### config.mk
export PLATFORM = asap7
export DESIGN_NAME = rv_fetch_queue
export DESIGN_NICKNAME = d
export VERILOG_FILES = /design/src/rtl/rv_fetch_queue.sv
export SDC_FILE = /design/constraint.sdc
export NUM_CORES = 1
export LEC_CHECK = 0
export BUFFER_PORTS_ARGS = -buffer_cell BUFx2_ASAP7_75t_R
export CORE_UTILIZATION = 53
export CORNER = BC
export CTS_CLUSTER_SIZE = 14
export DETAILED_ROUTE_END_ITERATION = 8
export GPL_TIMING_DRIVEN = 0
export HOLD_SLACK_MARGIN = 6.0
export PLACE_DENSITY = 0.78
export SLEW_MARGIN = 25
export SYNTH_ARGS = -nofsm -noshare
export SYNTH_HDL_FRONTEND = slang
export SYNTH_SLANG_ARGS = --single-unit
export TNS_END_PERCENT = 10
### constraint.sdc
# times in ps, capacitances in fF
create_clock -name clock -period 238 [get_ports clock]
set_input_delay 11.9 -clock clock [delete_from_list [all_inputs] [get_ports clock]]
set_output_delay 11.9 -clock clock [all_outputs]
set_load 0.5 [all_outputs]
### src/rtl/rv_fetch_queue.sv
// Instruction-fetch front end: PC sequencer, one-outstanding imem handshake and a DEPTH-entry {pc, instr} FIFO.
// Define FETCH_STATS_EN to build the fetch_cnt / flush_cnt statistics counters.
module rv_fetch_queue #(
  parameter int XLEN = 32,
  parameter int DEPTH = 4,
  parameter logic [XLEN-1:0] RESET_PC = '0
) (
  input  logic                     clock,
  input  logic                     reset,
  output logic                     imem_req,
  output logic [XLEN-1:0]          imem_addr,
  input  logic                     imem_gnt,
  input  logic                     imem_rvalid,
  input  logic [XLEN-1:0]          imem_rdata,
  input  logic                     redirect,
  input  logic [XLEN-1:0]          redirect_pc,
  output logic                     out_valid,
  input  logic                     out_ready,
  output logic [XLEN-1:0]          out_pc,
  output logic [XLEN-1:0]          out_instr,
  output logic [$clog2(DEPTH):0]   count,
  output logic [31:0]              fetch_cnt,
  output logic [31:0]              flush_cnt
);
  localparam int AW = $clog2(DEPTH);
  localparam int CW = AW + 1;

  typedef enum logic [1:0] {S_IDLE, S_REQ, S_WAIT} state_t;

  state_t                     state;
  logic [XLEN-1:0]            fetch_pc, pend_pc;
  logic                       drop;
  logic [AW-1:0]              rd_ptr, wr_ptr;
  logic [DEPTH-1:0][XLEN-1:0] q_pc, q_instr;
  logic                       push, pop;
  logic [CW-1:0]              count_nxt;
  logic                       rpc_unused;

  assign rpc_unused = ^redirect_pc[1:0];

  // Redirect masks both queue ports so the flush cannot race a push or pop.
  assign push      = (state == S_WAIT) && imem_rvalid && !drop && !redirect;
  assign pop       = out_valid && out_ready && !redirect;
  assign count_nxt = count + CW'(push) - CW'(pop);

  assign imem_req  = (state == S_REQ);
  assign imem_addr = fetch_pc;
  assign out_valid = (count != '0);
  assign out_pc    = out_valid ? q_pc[rd_ptr]    : '0;
  assign out_instr = out_valid ? q_instr[rd_ptr] : '0;

  always_ff @(posedge clock or negedge reset) begin
    if (!reset) begin
      state    <= S_IDLE;
      fetch_pc <= RESET_PC;
      pend_pc  <= RESET_PC;
      drop     <= 1'b0;
      rd_ptr   <= '0;
      wr_ptr   <= '0;
      count    <= '0;
    end else if (redirect) begin
      fetch_pc <= {redirect_pc[XLEN-1:2], 2'b00};
      rd_ptr   <= '0;
      wr_ptr   <= '0;
      count    <= '0;
      case (state)
        S_IDLE: state <= S_REQ;
        S_REQ: begin
          if (imem_gnt) begin
            // The fetch just granted is stale; swallow its response.
            state <= S_WAIT;
            drop  <= 1'b1;
          end
        end
        S_WAIT: begin
          if (imem_rvalid) begin
            state <= S_REQ;
            drop  <= 1'b0;
          end else begin
            drop  <= 1'b1;
          end
        end
        default: state <= S_IDLE;
      endcase
    end else begin
      count <= count_nxt;
      if (push) wr_ptr <= wr_ptr + AW'(1);
      if (pop)  rd_ptr <= rd_ptr + AW'(1);
      case (state)
        S_IDLE: if (count < CW'(DEPTH)) state <= S_REQ;
        S_REQ: begin
          if (imem_gnt) begin
            pend_pc  <= fetch_pc;
            fetch_pc <= fetch_pc + XLEN'(4);
            state    <= S_WAIT;
          end
        end
        S_WAIT: begin
          if (imem_rvalid) begin
            drop  <= 1'b0;
            state <= (count_nxt < CW'(DEPTH)) ? S_REQ : S_IDLE;
          end
        end
        default: state <= S_IDLE;
      endcase
    end
  end

  always_ff @(posedge clock) begin
    if (push) begin
      q_pc[wr_ptr]    <= pend_pc;
      q_instr[wr_ptr] <= imem_rdata;
    end
  end

`ifdef FETCH_STATS_EN
  always_ff @(posedge clock or negedge reset) begin
    if (!reset) begin
      fetch_cnt <= '0;
      flush_cnt <= '0;
    end else begin
      if (push)     fetch_cnt <= fetch_cnt + 32'd1;
      if (redirect) flush_cnt <= flush_cnt + 32'd1;
    end
  end
`else
  assign fetch_cnt = '0;
  assign flush_cnt = '0;
`endif
endmodule
# After elaboration in Yosys (flattened, before gate mapping)
# Cells that the tools add are included.
[word_totals] in_bits=70 word_cells=84 out_inout_bits=165 register_bits=330
[op_classes] n_mux=32 eq_ne=5 n_reduce_logical=21 n_lt_le_gt_ge=5 n_addsub=5 bitwise_logic=1
[ops] op="bitwise mux 128 bit" n=2
[ops] op="two-way mux 32 bit" n=8
[ops] op="binary-select mux 32 bit (select 2 bit)" n=2
[ops] op="demux 32 bit (select 2 bit)" n=1
[ops] op="adder 32 x 3 -> 32 bit (second input constant)" n=1
[ops] op="two-way mux 2 bit" n=9
[ops] op="nonzero test 2 bit" n=7
[ops] op="case mux 2 bit (3 select lines)" n=2
[ops] op="logical AND 1 bit" n=6
[ops] op="less-than comparator 2 x 3 -> 1 bit (second input constant)" n=2
[ops] op="less-than comparator 3 bit (second input constant)" n=2
[ops] op="two-way mux 1 bit" n=6
[ops] op="inequality test 3 bit (second input constant)" n=2
[ops] op="adder 2 x 1 -> 2 bit (second input constant)" n=2
[ops] op="AND reduction 2 bit" n=2
[ops] op="AND reduction 4 bit" n=1
[ops] op="adder 3 x 1 -> 3 bit" n=1
[ops] op="two-way mux 3 bit" n=1
[ops] op="AND reduction 3 bit" n=1
[ops] op="nonzero test 3 bit" n=1
[ops] op="subtractor 3 x 1 -> 3 bit" n=1
[ops] op="== test 2 x 1 -> 1 bit (second input constant)" n=1
[ops] op="== test 2 bit (second input constant)" n=1
[ops] op=">= comparator 2 x 1 -> 1 bit (second input constant)" n=1
[ops] op="5 further kinds" n=6

# Longest topological paths before layout
# Gate-level depths: netlist (run 1).
[depth] word_depth=11 depth_mapped=10

# Worst setup path before layout (run 1)
# OpenSTA, ideal clock, no wires.
[synth_timing] kind="register to register" from="reg state[1]" to="reg state[0]" path_buffers=1 required_time_ps=223.3 path_stages_with_launch=11 setup_ps=14.7 arrival_ps=260.0 setup_slack_ps=-36.7 synth_period_minus_slack_ps=274.7 cell_sequence="DFFASRHQNx1 -> INVx1 -> BUFx2 -> AND3x1 -> XNOR2x2 -> AND3x1 -> FAx1 -> XNOR2x2 -> XNOR2x2 -> AOI211x1 -> AO21x1"
[synth_between] elab_chain_len=11
[synth_lines] element="from (decl)" line="30" source="state_t state;"
[synth_lines] element="from (signal assigned)" line="101" source="state <= (count_nxt < CW'(DEPTH)) ? S_REQ : S_IDLE;"
[synth_lines] element="== test 2 bit" line="42, 66, 89"
[synth_lines] element="logical AND 1 bit (3 in a row)" line="42" source="assign push = (state == S_WAIT) && imem_rvalid && !drop && !redirect;"
[synth_lines] element="adder 3 x 1 -> 3 bit" line="44" source="assign count_nxt = count + CW'(push) - CW'(pop);"
[synth_lines] element="subtractor 3 x 1 -> 3 bit" line="44"
[synth_lines] element="less-than comparator 3 bit" line="101"
[synth_lines] element="two-way mux 1 bit" line="101"
[synth_lines] element="two-way mux 2 bit" line="99" source="if (imem_rvalid) begin"
[synth_lines] element="case mux 2 bit (3 select lines)" line="89" source="case (state)"
[synth_lines] element="two-way mux 2 bit" line="61" source="end else if (redirect) begin"
# Parallel ways exist; a longest one is shown, timed or not. The select of a mux whose other input is x is not followed.
# A chain may end at the register's enable or synchronous reset.

# Worst setup path after layout (run 1)
[layout_timing] from="reg rd_ptr[0]" to="out out_pc[8]"
[layout_between] elab_chain_len=3
[layout_lines] element="from (decl)" line="33" source="logic [AW-1:0] rd_ptr, wr_ptr;"
[layout_lines] element="from (signal assigned)" line="88" source="if (pop) rd_ptr <= rd_ptr + AW'(1);"
[layout_lines] element="binary-select mux 32 bit (select 2 bit)" line="49" source="assign out_pc = out_valid ? q_pc[rd_ptr] : '0;"
[layout_lines] element="two-way mux 32 bit (not written as such)" line="49"
[layout_lines] element="two-way mux 32 bit" line="49"
[layout_lines] element="to (decl)" line="19" source="output logic [XLEN-1:0] out_pc,"
# Every way passes these cells. The select of a mux whose other input is x is not followed.

==> metrics, run 1 <==
Setup Crit Path Kind reg -> out; DRT iter0 DRCs around 470; sequential-to-total area share from yosys stat between 40% and 50%; post-synth top area share 30.5%; top area cells in the synthesized netlist DFFHQNx1, DFFASRHQNx1, OA21x2; reg2reg setup slack -13 ps; maximum clock path buffer count 3; RSZ-0062 raised after global routing true; Leak just over 200 nW; nets@finish approximately 2,600; Setup WS post-layout -17.0 ps; std cell rows roughly 80; Top Ports about 240; CTS HTree Levels 2; # clock sinks around 320; hold crit path type in -> async; Rel. slew slack roughly 53%; status finished with violations; crit path max fanout 8; Post-Syn Area per Cell 0.127 µm²; M3 routed WL about 3.2 mm; All-Layer GR Usage between 10% and 20%; WL per Instance approximately 2.3 µm; # placed instances around 2,300; DR vias ~20,000; Seq cells post-synth about 320; Routed WL 6.28 mm; share of post-route cells with drive strength above 1 a little under half; Final Setup Violations 100; Die Span Y between 20 and 25 µm; post-synth top area cell DFFHQNx1; WP data required between 200 and 250 ps; DRC viols 0; area post-placement ~260 µm²; fin. max-slew vios 0; DR WL M4 just over 800 µm; CP arrival 243 ps; fin area ~300 µm²; Synth async-reset ratio 22.0%; Via density roughly 7.3; max cap viols 0; Area Overhead vs Synth 25.4%; count of different cell masters after synthesis 37; Cells after Synth ~1,900; Core Area between 400 and 500 µm²; DRT antenna net count 0; diode count 0; worst hold slack around 10 ps; most common cell in the netlist DFFHQNx1; CTS clk-pin slew, worst paths between 10 and 15 ps; initial core utilization between 50% and 60%; IR drop worst, VDD 12.4 mV; minimum clock period around 260 ps; DR pass1 iterations 5; Layout Cells excl Fill about 2,700; vias in the first global route ~19,000; RD Place Congestion about 0.58; Power Density 24,400 mW/mm²; CTS Buf Count 39; Crit. Startpoint rd_ptr[0]$_DFFE_PN0P_; Skew-Pair Late Insertion Delay 76 ps; Final Cycle Share 107%; R2R Path End state[0]$_DFFE_PN0P_; Yosys warnings 1; r2r startpoint state[1]$_DFFE_PN0P_; wl on M2 just over 2 mm; largest net degree at the start of global routing 39; HPWL Detailed about 4.2 mm; post-synthesis cell area around 240 µm²; Post-synth top cells DFFHQNx1, INVx1, BUFx2; CTS tree done; Die W around 23 µm; failing checks setup timing; worst-case clock skew 6.37 ps; Setup crit end kind primary output; grt total ovfl 0; Max Clk Rate ~3900 MHz; final hold violations 0; clk root buf BUFx4; Synth Flop Type DFFHQNx1; Total Power ~7.3 mW; FF-to-FF path depth 10; CP Capture Point out_pc[8]; PortBufs ~160; crit start category flop; DIE AREA 536 µm²; first-pass GRT wire length between 9 and 10 mm; Worst Max-Slew Pin Slew roughly 150 ps
==> report_power, final <==
| part | total [mW] | internal [mW] | switching, mW | leakage (nW) |
|---|---|---|---|---|
| Clock | 1.79 | 1.04 | 0.750 | 8.57 |
| Combinational | 2.61 | 1.44 | 1.17 | 149 |
| Sequential | 2.86 | 2.48 | 0.381 | 44.2 |
| Total | 7.27 | 4.96 | 2.31 | 201 |
==> worst min path at each step <==
stage	endpoint	cells past startpoint	slack [ps]	from
after floorplan	count[0]$_DFF_PN0_	0	-5	reset
after global placement	imem_addr[12]$_DFFE_PN0P_	2	31	redirect_pc[12]
after detailed placement	imem_addr[13]$_DFFE_PN0P_	2	31	redirect_pc[13]
after CTS	imem_addr[17]$_DFFE_PN0P_	7	6	redirect_pc[17]
after global routing	imem_addr[21]$_DFFE_PN0P_	6	6	redirect_pc[21]
final	pend_pc[10]$_DFFE_PN0P_	5	10	reset
==> worst max-delay path, cell delays in order (launching register included) <==
cell	delay (ps)
DFFASRHQNx1	42
BUFx6f	18
BUFx12f	16
BUFx12f	17
NAND2x1	6
OA211x2	26
OA21x2	19
BUFx3	13
==> through the flow <==
stage / setup slack (ps) / util [%] / TNS (ps)
2_1_floorplan: -13.2 / - / -18.0
3_3_place_gp: -27.4 / 58.5 / -619
3_5_place_dp: -29.3 / 58.5 / -748
4_1_cts: -13.8 / 66.8 / -753
5_1_grt: -25.7 / 66.9 / -1780
6_report: -17.0 / 66.9 / -930
==> metal layers <==
| metal | share of wire, % | GRT usage [%] |
|---|---|---|
| M2 | 32 | 29.5 |
| M3 | 51 | 30.3 |
| M4 | 13 | 3.65 |
| M5 | 3.6 | 3.37 |
| M6 | 0 | 0 |
| M7 | 0 | 0 |
==> cell type report <==
type                       count  area, µm²
buffer                       231       19.4
clock buffer                  65       9.89
clock inverter                 4      0.277
fill                        2099        147
inverter                     235       10.3
multi-input combinational   1089        111
sequential                   318       98.9
tap                          156       4.55
tie                          138       6.04
timing repair buffer         502       37.2
==> what timing repair did <==
action	4_1_cts	5_1_grt
pin swaps	7	3
endpoints found under the hold margin	237	0
cloned	1	3
resized for setup	89	10
setup buffers	6	0
setup endpoints to repair	165	150
hold buffers	328	0
==> registers in the layout, indices dropped and copies added (netlist names) <==
| name | count |
|---|---|
| state | 2 |
| drop | 1 |
| rd_ptr | 2 |
| q_instr | 128 |
| wr_ptr | 2 |
| q_pc | 120 |
| count | 3 |
| pend_pc | 30 |
| imem_addr | 30 |
==> cells in the final DEF, fill, tap and decap left out, drive strengths merged <==
master     instances
BUF              798
DFFHQN           248
INV              239
OA21             191
AOI21            151
NAND2            142
AND3             135
OA211            134
OR3               85
AO21              79
DFFASRHQN         70
TIEHI             70
TIELO             68
AND2              52
OR5               22
OR4               18
XNOR2             11
NOR2              10
OAI21             10
AND4               9
OR2                9
AND5               6
NOR3               4
AO221              4
OA22               3
OA221              3
AO31               3
OA31               2
NAND3              1
AOI211             1
AOI22              1
AO22               1
OAI22              1
FA                 1
==> cells by family after synthesis <==
family | Yosys count | share of synthesized area, %
AOI/OAI and AO/OA | 584 | 27.1
and+or+nand+nor | 493 | 18.8
buffers and inverters | 466 | 11.6
DFF | 318 | 41.7
xor gates and xnor gates | 11 | 0.743
other | 2 | 0.0369
adders and majority gates | 1 | 0.0860
Power figures use the tool's default switching activity.
==> inputs of run 2 (changes only) <==
--- a/config.mk
+++ b/config.mk
@@ -6,13 +6,14 @@
 export NUM_CORES = 1
 export LEC_CHECK = 0
 export BUFFER_PORTS_ARGS = -buffer_cell BUFx2_ASAP7_75t_R
+export CORE_MARGIN = 3
 export CORE_UTILIZATION = 53
 export CORNER = BC
 export CTS_CLUSTER_SIZE = 14
 export DETAILED_ROUTE_END_ITERATION = 8
 export GPL_TIMING_DRIVEN = 0
 export HOLD_SLACK_MARGIN = 6.0
-export PLACE_DENSITY = 0.78
+export PLACE_DENSITY = 0.86
 export SLEW_MARGIN = 25
 export SYNTH_ARGS = -nofsm -noshare
 export SYNTH_HDL_FRONTEND = slang
==> metrics, run 2 (synthesis results as in run 1) <==
status finished with violations; failing checks setup timing; largest net degree at the start of global routing between 40 and 50; std cell rows between 70 and 80; filler instances ~1,900; Crit. Startpoint state[1]$_DFFE_PN0P_; fin area approximately 300 µm²; Setup Crit Path Kind reg -> reg; Total Power a little over 7 mW; r2r startpoint state[1]$_DFFE_PN0P_; crit path max fanout 10; P_int approximately 4.9 mW; Rel. slew slack 47.7%; Core Area between 400 and 500 µm²; Max Clk Rate 3950 MHz; Final Setup Violations 67; initial core utilization a little over half; maximum clock path buffer count 3; DRC viols 0; RD Place Congestion approximately 0.58; PortBufs about 160; RSZ-0062 raised after global routing true; crit start category flop; IR drop worst, VDD ~10 mV; largest reg by FF count q_instr; Skew-Pair Late Insertion Delay a little under 80 ps; minimum clock period between 200 and 300 ps; Die Span Y 27.2 µm; first-pass GRT wire length 10.2 mm; area post-placement between 200 and 300 µm²; final hold violations 0; Setup crit end kind flop; Setup WS post-layout -15.3 ps; nets@finish ~2,600; fin. max-slew vios 0; Worst Max-Slew Pin Slew 167 ps; Area Overhead vs Synth 25.4%; worst-case clock skew 7.43 ps; Setup TNS Final -773 ps; HPWL Detailed 4.60 mm; share of post-route cells with drive strength above 1 around 47%; All-Layer GR Usage a little over a tenth; commonest non-fill, non-tap cell in the layout BUFx2; hold path start redirect_pc[21]; CTS Buf Count 38; Routed WL 6.83 mm; grt total ovfl 0; diode count 0; max cap viols 0; DIE AREA about 740 µm²; CTS HTree Levels 2; Sw Ratio roughly 32%; DR vias 20,485; sequential share of power about two fifths; CP arrival about 320 ps; CTS tree done; Top Ports 235; WP data required between 300 and 400 ps; Regs by FF count q_instr: 128 flops, q_pc: 120 flops; most frequent cells in the layout BUFx2, DFFHQNx1, INVx1; max FFs per register roughly 130; Leak ~200 nW; # clock sinks between 300 and 400; Die W about 27 µm; hold crit path type in -> reg; Clk network pwr share approximately a quarter; Comb pwr share between 30% and 40%; DRT iter0 DRCs roughly 480; Via density between 7 and 8; clk root buf BUFx4; Final Cycle Share 106%; DR pass1 iterations 4; switching pwr between 2 and 2.5 mW; WL per Instance around 2.5 µm; DRT antenna net count 0; CTS clk-pin slew, worst paths ~12 ps; vias in the first global route between 15,000 and 20,000; Power Density 24,300 mW/mm²
run 2: changes by cell type in the layout (fill, tap and decap cells not counted), sizes merged:
| cell | change |
|---|---|
| INV | -2 |
run 2: critical path, stage by stage (launching register included):
cell and delay (ps):
DFFASRHQNx1 47, INVx2 11, BUFx6f 17, AND3x4 27, XNOR2x2 27, AND3x1 15, FAx1 18, XNOR2x2 25
XNOR2x2 26, AOI211x1 10, AO21x1 13
run 2: layer usage:
layer | global-route usage, % | wire length, µm | vias to the layer above
M1 | - | - | 7502
M2 | 21.7 | 2030 | 10641
M3 | 22.8 | 3420 | 2018
M4 | 4.53 | 1100 | 308
M5 | 2.34 | 269 | 12
M6 | 0.0164 | 7 | 4
M7 | 0.0456 | 3 | -
run 2: repair_timing:
action / 4_1_cts / 5_1_grt
hold endpoints to repair: 237 / 0
hold buffers: 328 / 0
pin swaps: 4 / 5
endpoints found under the setup margin: 122 / 134
resized for setup: 96 / 14
gates cloned: 1 / 0
setup buffers: 6 / 0
run 2: power by group through the flow:
| stage | Clock, mW | Sequential [mW] | Combinational, mW |
|---|---|---|---|
| 2_1_floorplan | 0 | 2.87 | 1.68 |
| 3_3_place_gp | 0 | 2.93 | 2.22 |
| 3_5_place_dp | 0 | 2.93 | 2.24 |
| 4_1_cts | 1.71 | 2.86 | 2.59 |
| 5_1_grt | 1.78 | 2.88 | 2.74 |
| 6_report | 1.72 | 2.87 | 2.64 |
run 2: cell type report:
cell class	instances	area, µm²	area share, %
clock buffer	68	9.48	3.18
multi-input combinational	1089	111	37.5
inverter	235	10.3	3.47
timing repair buffer	499	36.9	12.4
clock inverter	2	0.190	0.0637
sequential	318	98.9	33.2
buffer	231	19.9	6.67
tap	154	4.49	1.51
tie	138	6.04	2.03
run 2: final timing paths:
check | endpoint | slack [ps] | cells after the start
setup / recovery | state[0]$_DFFE_PN0P_ | -15 | 10
hold / removal | imem_addr[21]$_DFFE_PN0P_ | 10 | 6
setup reg to reg | state[0]$_DFFE_PN0P_ | -15 | 10
hold reg to reg | q_pc[87]$_DFFE_PP_ | 37 | 1
max in group asynchronous | imem_addr[14]$_DFFE_PN0P_ | 193 | 5
min in group asynchronous | imem_addr[8]$_DFFE_PN0P_ | 11 | 6
run 2: per-stage QoR:
step / hold WS (ps) / util, % / std cells / worst slack (ps)
floorplan: -5.00 / - / 2011 / -13.2
global placement: 31.0 / 59.2 / 2329 / -27.7
detailed placement: 31.9 / 59.2 / 2329 / -31.3
CTS: 6.05 / 67.6 / 2734 / -15.3
global route: 6.49 / 67.8 / 2734 / -25.6
finish: 10.3 / 67.8 / 2734 / -15.3
==> inputs of run 3 (changes only) <==
--- a/config.mk
+++ b/config.mk
@@ -13,7 +13,7 @@
 export DETAILED_ROUTE_END_ITERATION = 8
 export GPL_TIMING_DRIVEN = 0
 export HOLD_SLACK_MARGIN = 6.0
-export PLACE_DENSITY = 0.86
+export PLACE_DENSITY_LB_ADDON = 0.08
 export SLEW_MARGIN = 25
 export SYNTH_ARGS = -nofsm -noshare
 export SYNTH_HDL_FRONTEND = slang
==> metrics, run 3 (synthesis results as in run 1) <==
Setup WS post-layout -21.2 ps; Via density between 7 and 8; area post-placement ~260 µm²; RSZ-0062 raised after global routing true; share of post-route cells with drive strength above 1 47.4%; DRT antenna net count 0; DIE AREA between 700 and 800 µm²; crit start category flop; RD Place Congestion ~0.58; first-pass GRT wire length roughly 10 mm; DR pass1 iterations 4; worst hold slack a little over 9 ps; Leak slightly above 200 nW; reg2reg setup slack -21 ps; Setup crit end kind flop; DRC viols 0; WP data required around 300 ps; CP Capture Point state[0]$_DFFE_PN0P_; M3 routed WL about 3.4 mm; HPWL Detailed 4.73 mm; Rel. slew slack about 48%; IR drop worst, VDD approximately 11 mV; final hold violations 0; fin. max-slew vios 0; Crit. Startpoint state[1]$_DFFE_PN0P_; Power Density 24,300 mW/mm²; Routed WL just under 7 mm; All-Layer GR Usage between 10% and 20%; Die W about 27 µm; PortBufs 164; most frequent cells in the layout BUFx2, DFFHQNx1, INVx1; CTS Buf Count 39; Final Cycle Share 109%; minimum clock period about 260 ps; Setup Crit Path Kind reg -> reg; Max Clk Rate between 3000 and 4000 MHz; crit path max fanout 10; R2R Path End state[0]$_DFFE_PN0P_; status finished with violations; worst-case clock skew 6.03 ps; Total Power ~7.3 mW; initial core utilization between 50 and 60%; Final Setup Violations 67; CTS tree done; diode count 0; max cap viols 0; r2r startpoint state[1]$_DFFE_PN0P_; std cell rows 77; nets@finish ~2,600; Die Span Y between 20 and 30 µm; commonest non-fill, non-tap cell in the layout BUFx2; Top Ports roughly 240; grt total ovfl 0; Core Area 439 µm²; FF-to-FF path depth 10; clk root buf BUFx4; largest net degree at the start of global routing 35; wl on M2 2.28 mm; maximum clock path buffer count 3; largest reg by FF count q_instr; WL per Instance 2.50 µm; hold crit path type in -> reg; vias in the first global route ~18,000; Layout Cells excl Fill 2,748; DR vias between 20,000 and 25,000; DRT iter0 DRCs slightly below 400; # placed instances approximately 2,300; CP arrival around 320 ps; Area Overhead vs Synth 25.9%; CTS HTree Levels 2; top sig layer M5; Regs by FF count q_instr: 128 flops, q_pc: 120 flops; Skew-Pair Late Insertion Delay roughly 76 ps; max FFs per register 128; failing checks setup timing; Worst Max-Slew Pin Slew 165 ps; # clock sinks ~320; DR WL M4 882 µm; CTS clk-pin slew, worst paths 13 ps; fin area approximately 300 µm²
-- run 3: power by group --
part	internal, mW	total, mW	leakage [nW]	switching (mW)
clock network	0.986	1.74	8.08	0.751
logic	1.46	2.65	150	1.19
registers	2.48	2.87	44.2	0.391
-- run 3: metal layers --
metal | track usage [%] | up-vias
M7 | 0 | -
M6 | 0 | 0
M5 | 2.63 | 0
M4 | 3.56 | 252
M3 | 22.9 | 1516
M2 | 23.0 | 10881
M1 | - | 7532
-- run 3: worst max-delay path: stages (launching register included) --
cell,delay (ps)
DFFASRHQNx1,47
INVx2,16
BUFx6f,19
AND3x4,25
XNOR2x2,26
AND3x1,15
FAx1,17
XNOR2x2,26
XNOR2x2,27
AOI211x1,11
AO21x1,13
-- run 3: how the worst min path moves through the flow --
stage,from,end,slack (ps),cells past startpoint
floorplan,reset,count[0]$_DFF_PN0_,-5,0
global placement,redirect_pc[12],imem_addr[12]$_DFFE_PN0P_,31,2
detailed placement,redirect_pc[29],imem_addr[29]$_DFFE_PN0P_,31,2
CTS,redirect_pc[21],imem_addr[21]$_DFFE_PN0P_,6,6
global route,redirect_pc[17],imem_addr[17]$_DFFE_PN0P_,6,7
finish,redirect_pc[17],imem_addr[17]$_DFFE_PN0P_,9,7
-- run 3: cell type report --
class                           count  area [µm²]
Fill cell                        2358         140
Multi-Input combinational cell   1089         111
Sequential cell                   318        98.9
Timing Repair Buffer              514        38.1
Buffer                            231        19.8
Inverter                          235        10.3
Clock buffer                       67        9.65
Tie cell                          138        6.04
Tap cell                          154        4.49
Clock inverter                      2       0.146
-- run 3: per-stage QoR --
| stage | worst slack (ps) | util (%) | TNS [ps] |
|---|---|---|---|
| 6_report | -21.2 | 68.1 | -868 |
| 3_3_place_gp | -26.1 | 59.2 | -1553 |
| 4_1_cts | -17.3 | 67.9 | -979 |
| 2_1_floorplan | -13.2 | - | -18.0 |
| 3_5_place_dp | -28.5 | 59.2 | -1951 |
| 5_1_grt | -29.7 | 68.1 | -1689 |
-- run 3: what timing repair did --
action,in CTS,in global routing
endpoints found under the hold margin,238,1
setup buffers,5,0
pin swaps,7,2
endpoints found under the setup margin,249,132
gates resized for setup,95,8
hold buffers,341,1
cloned,3,0
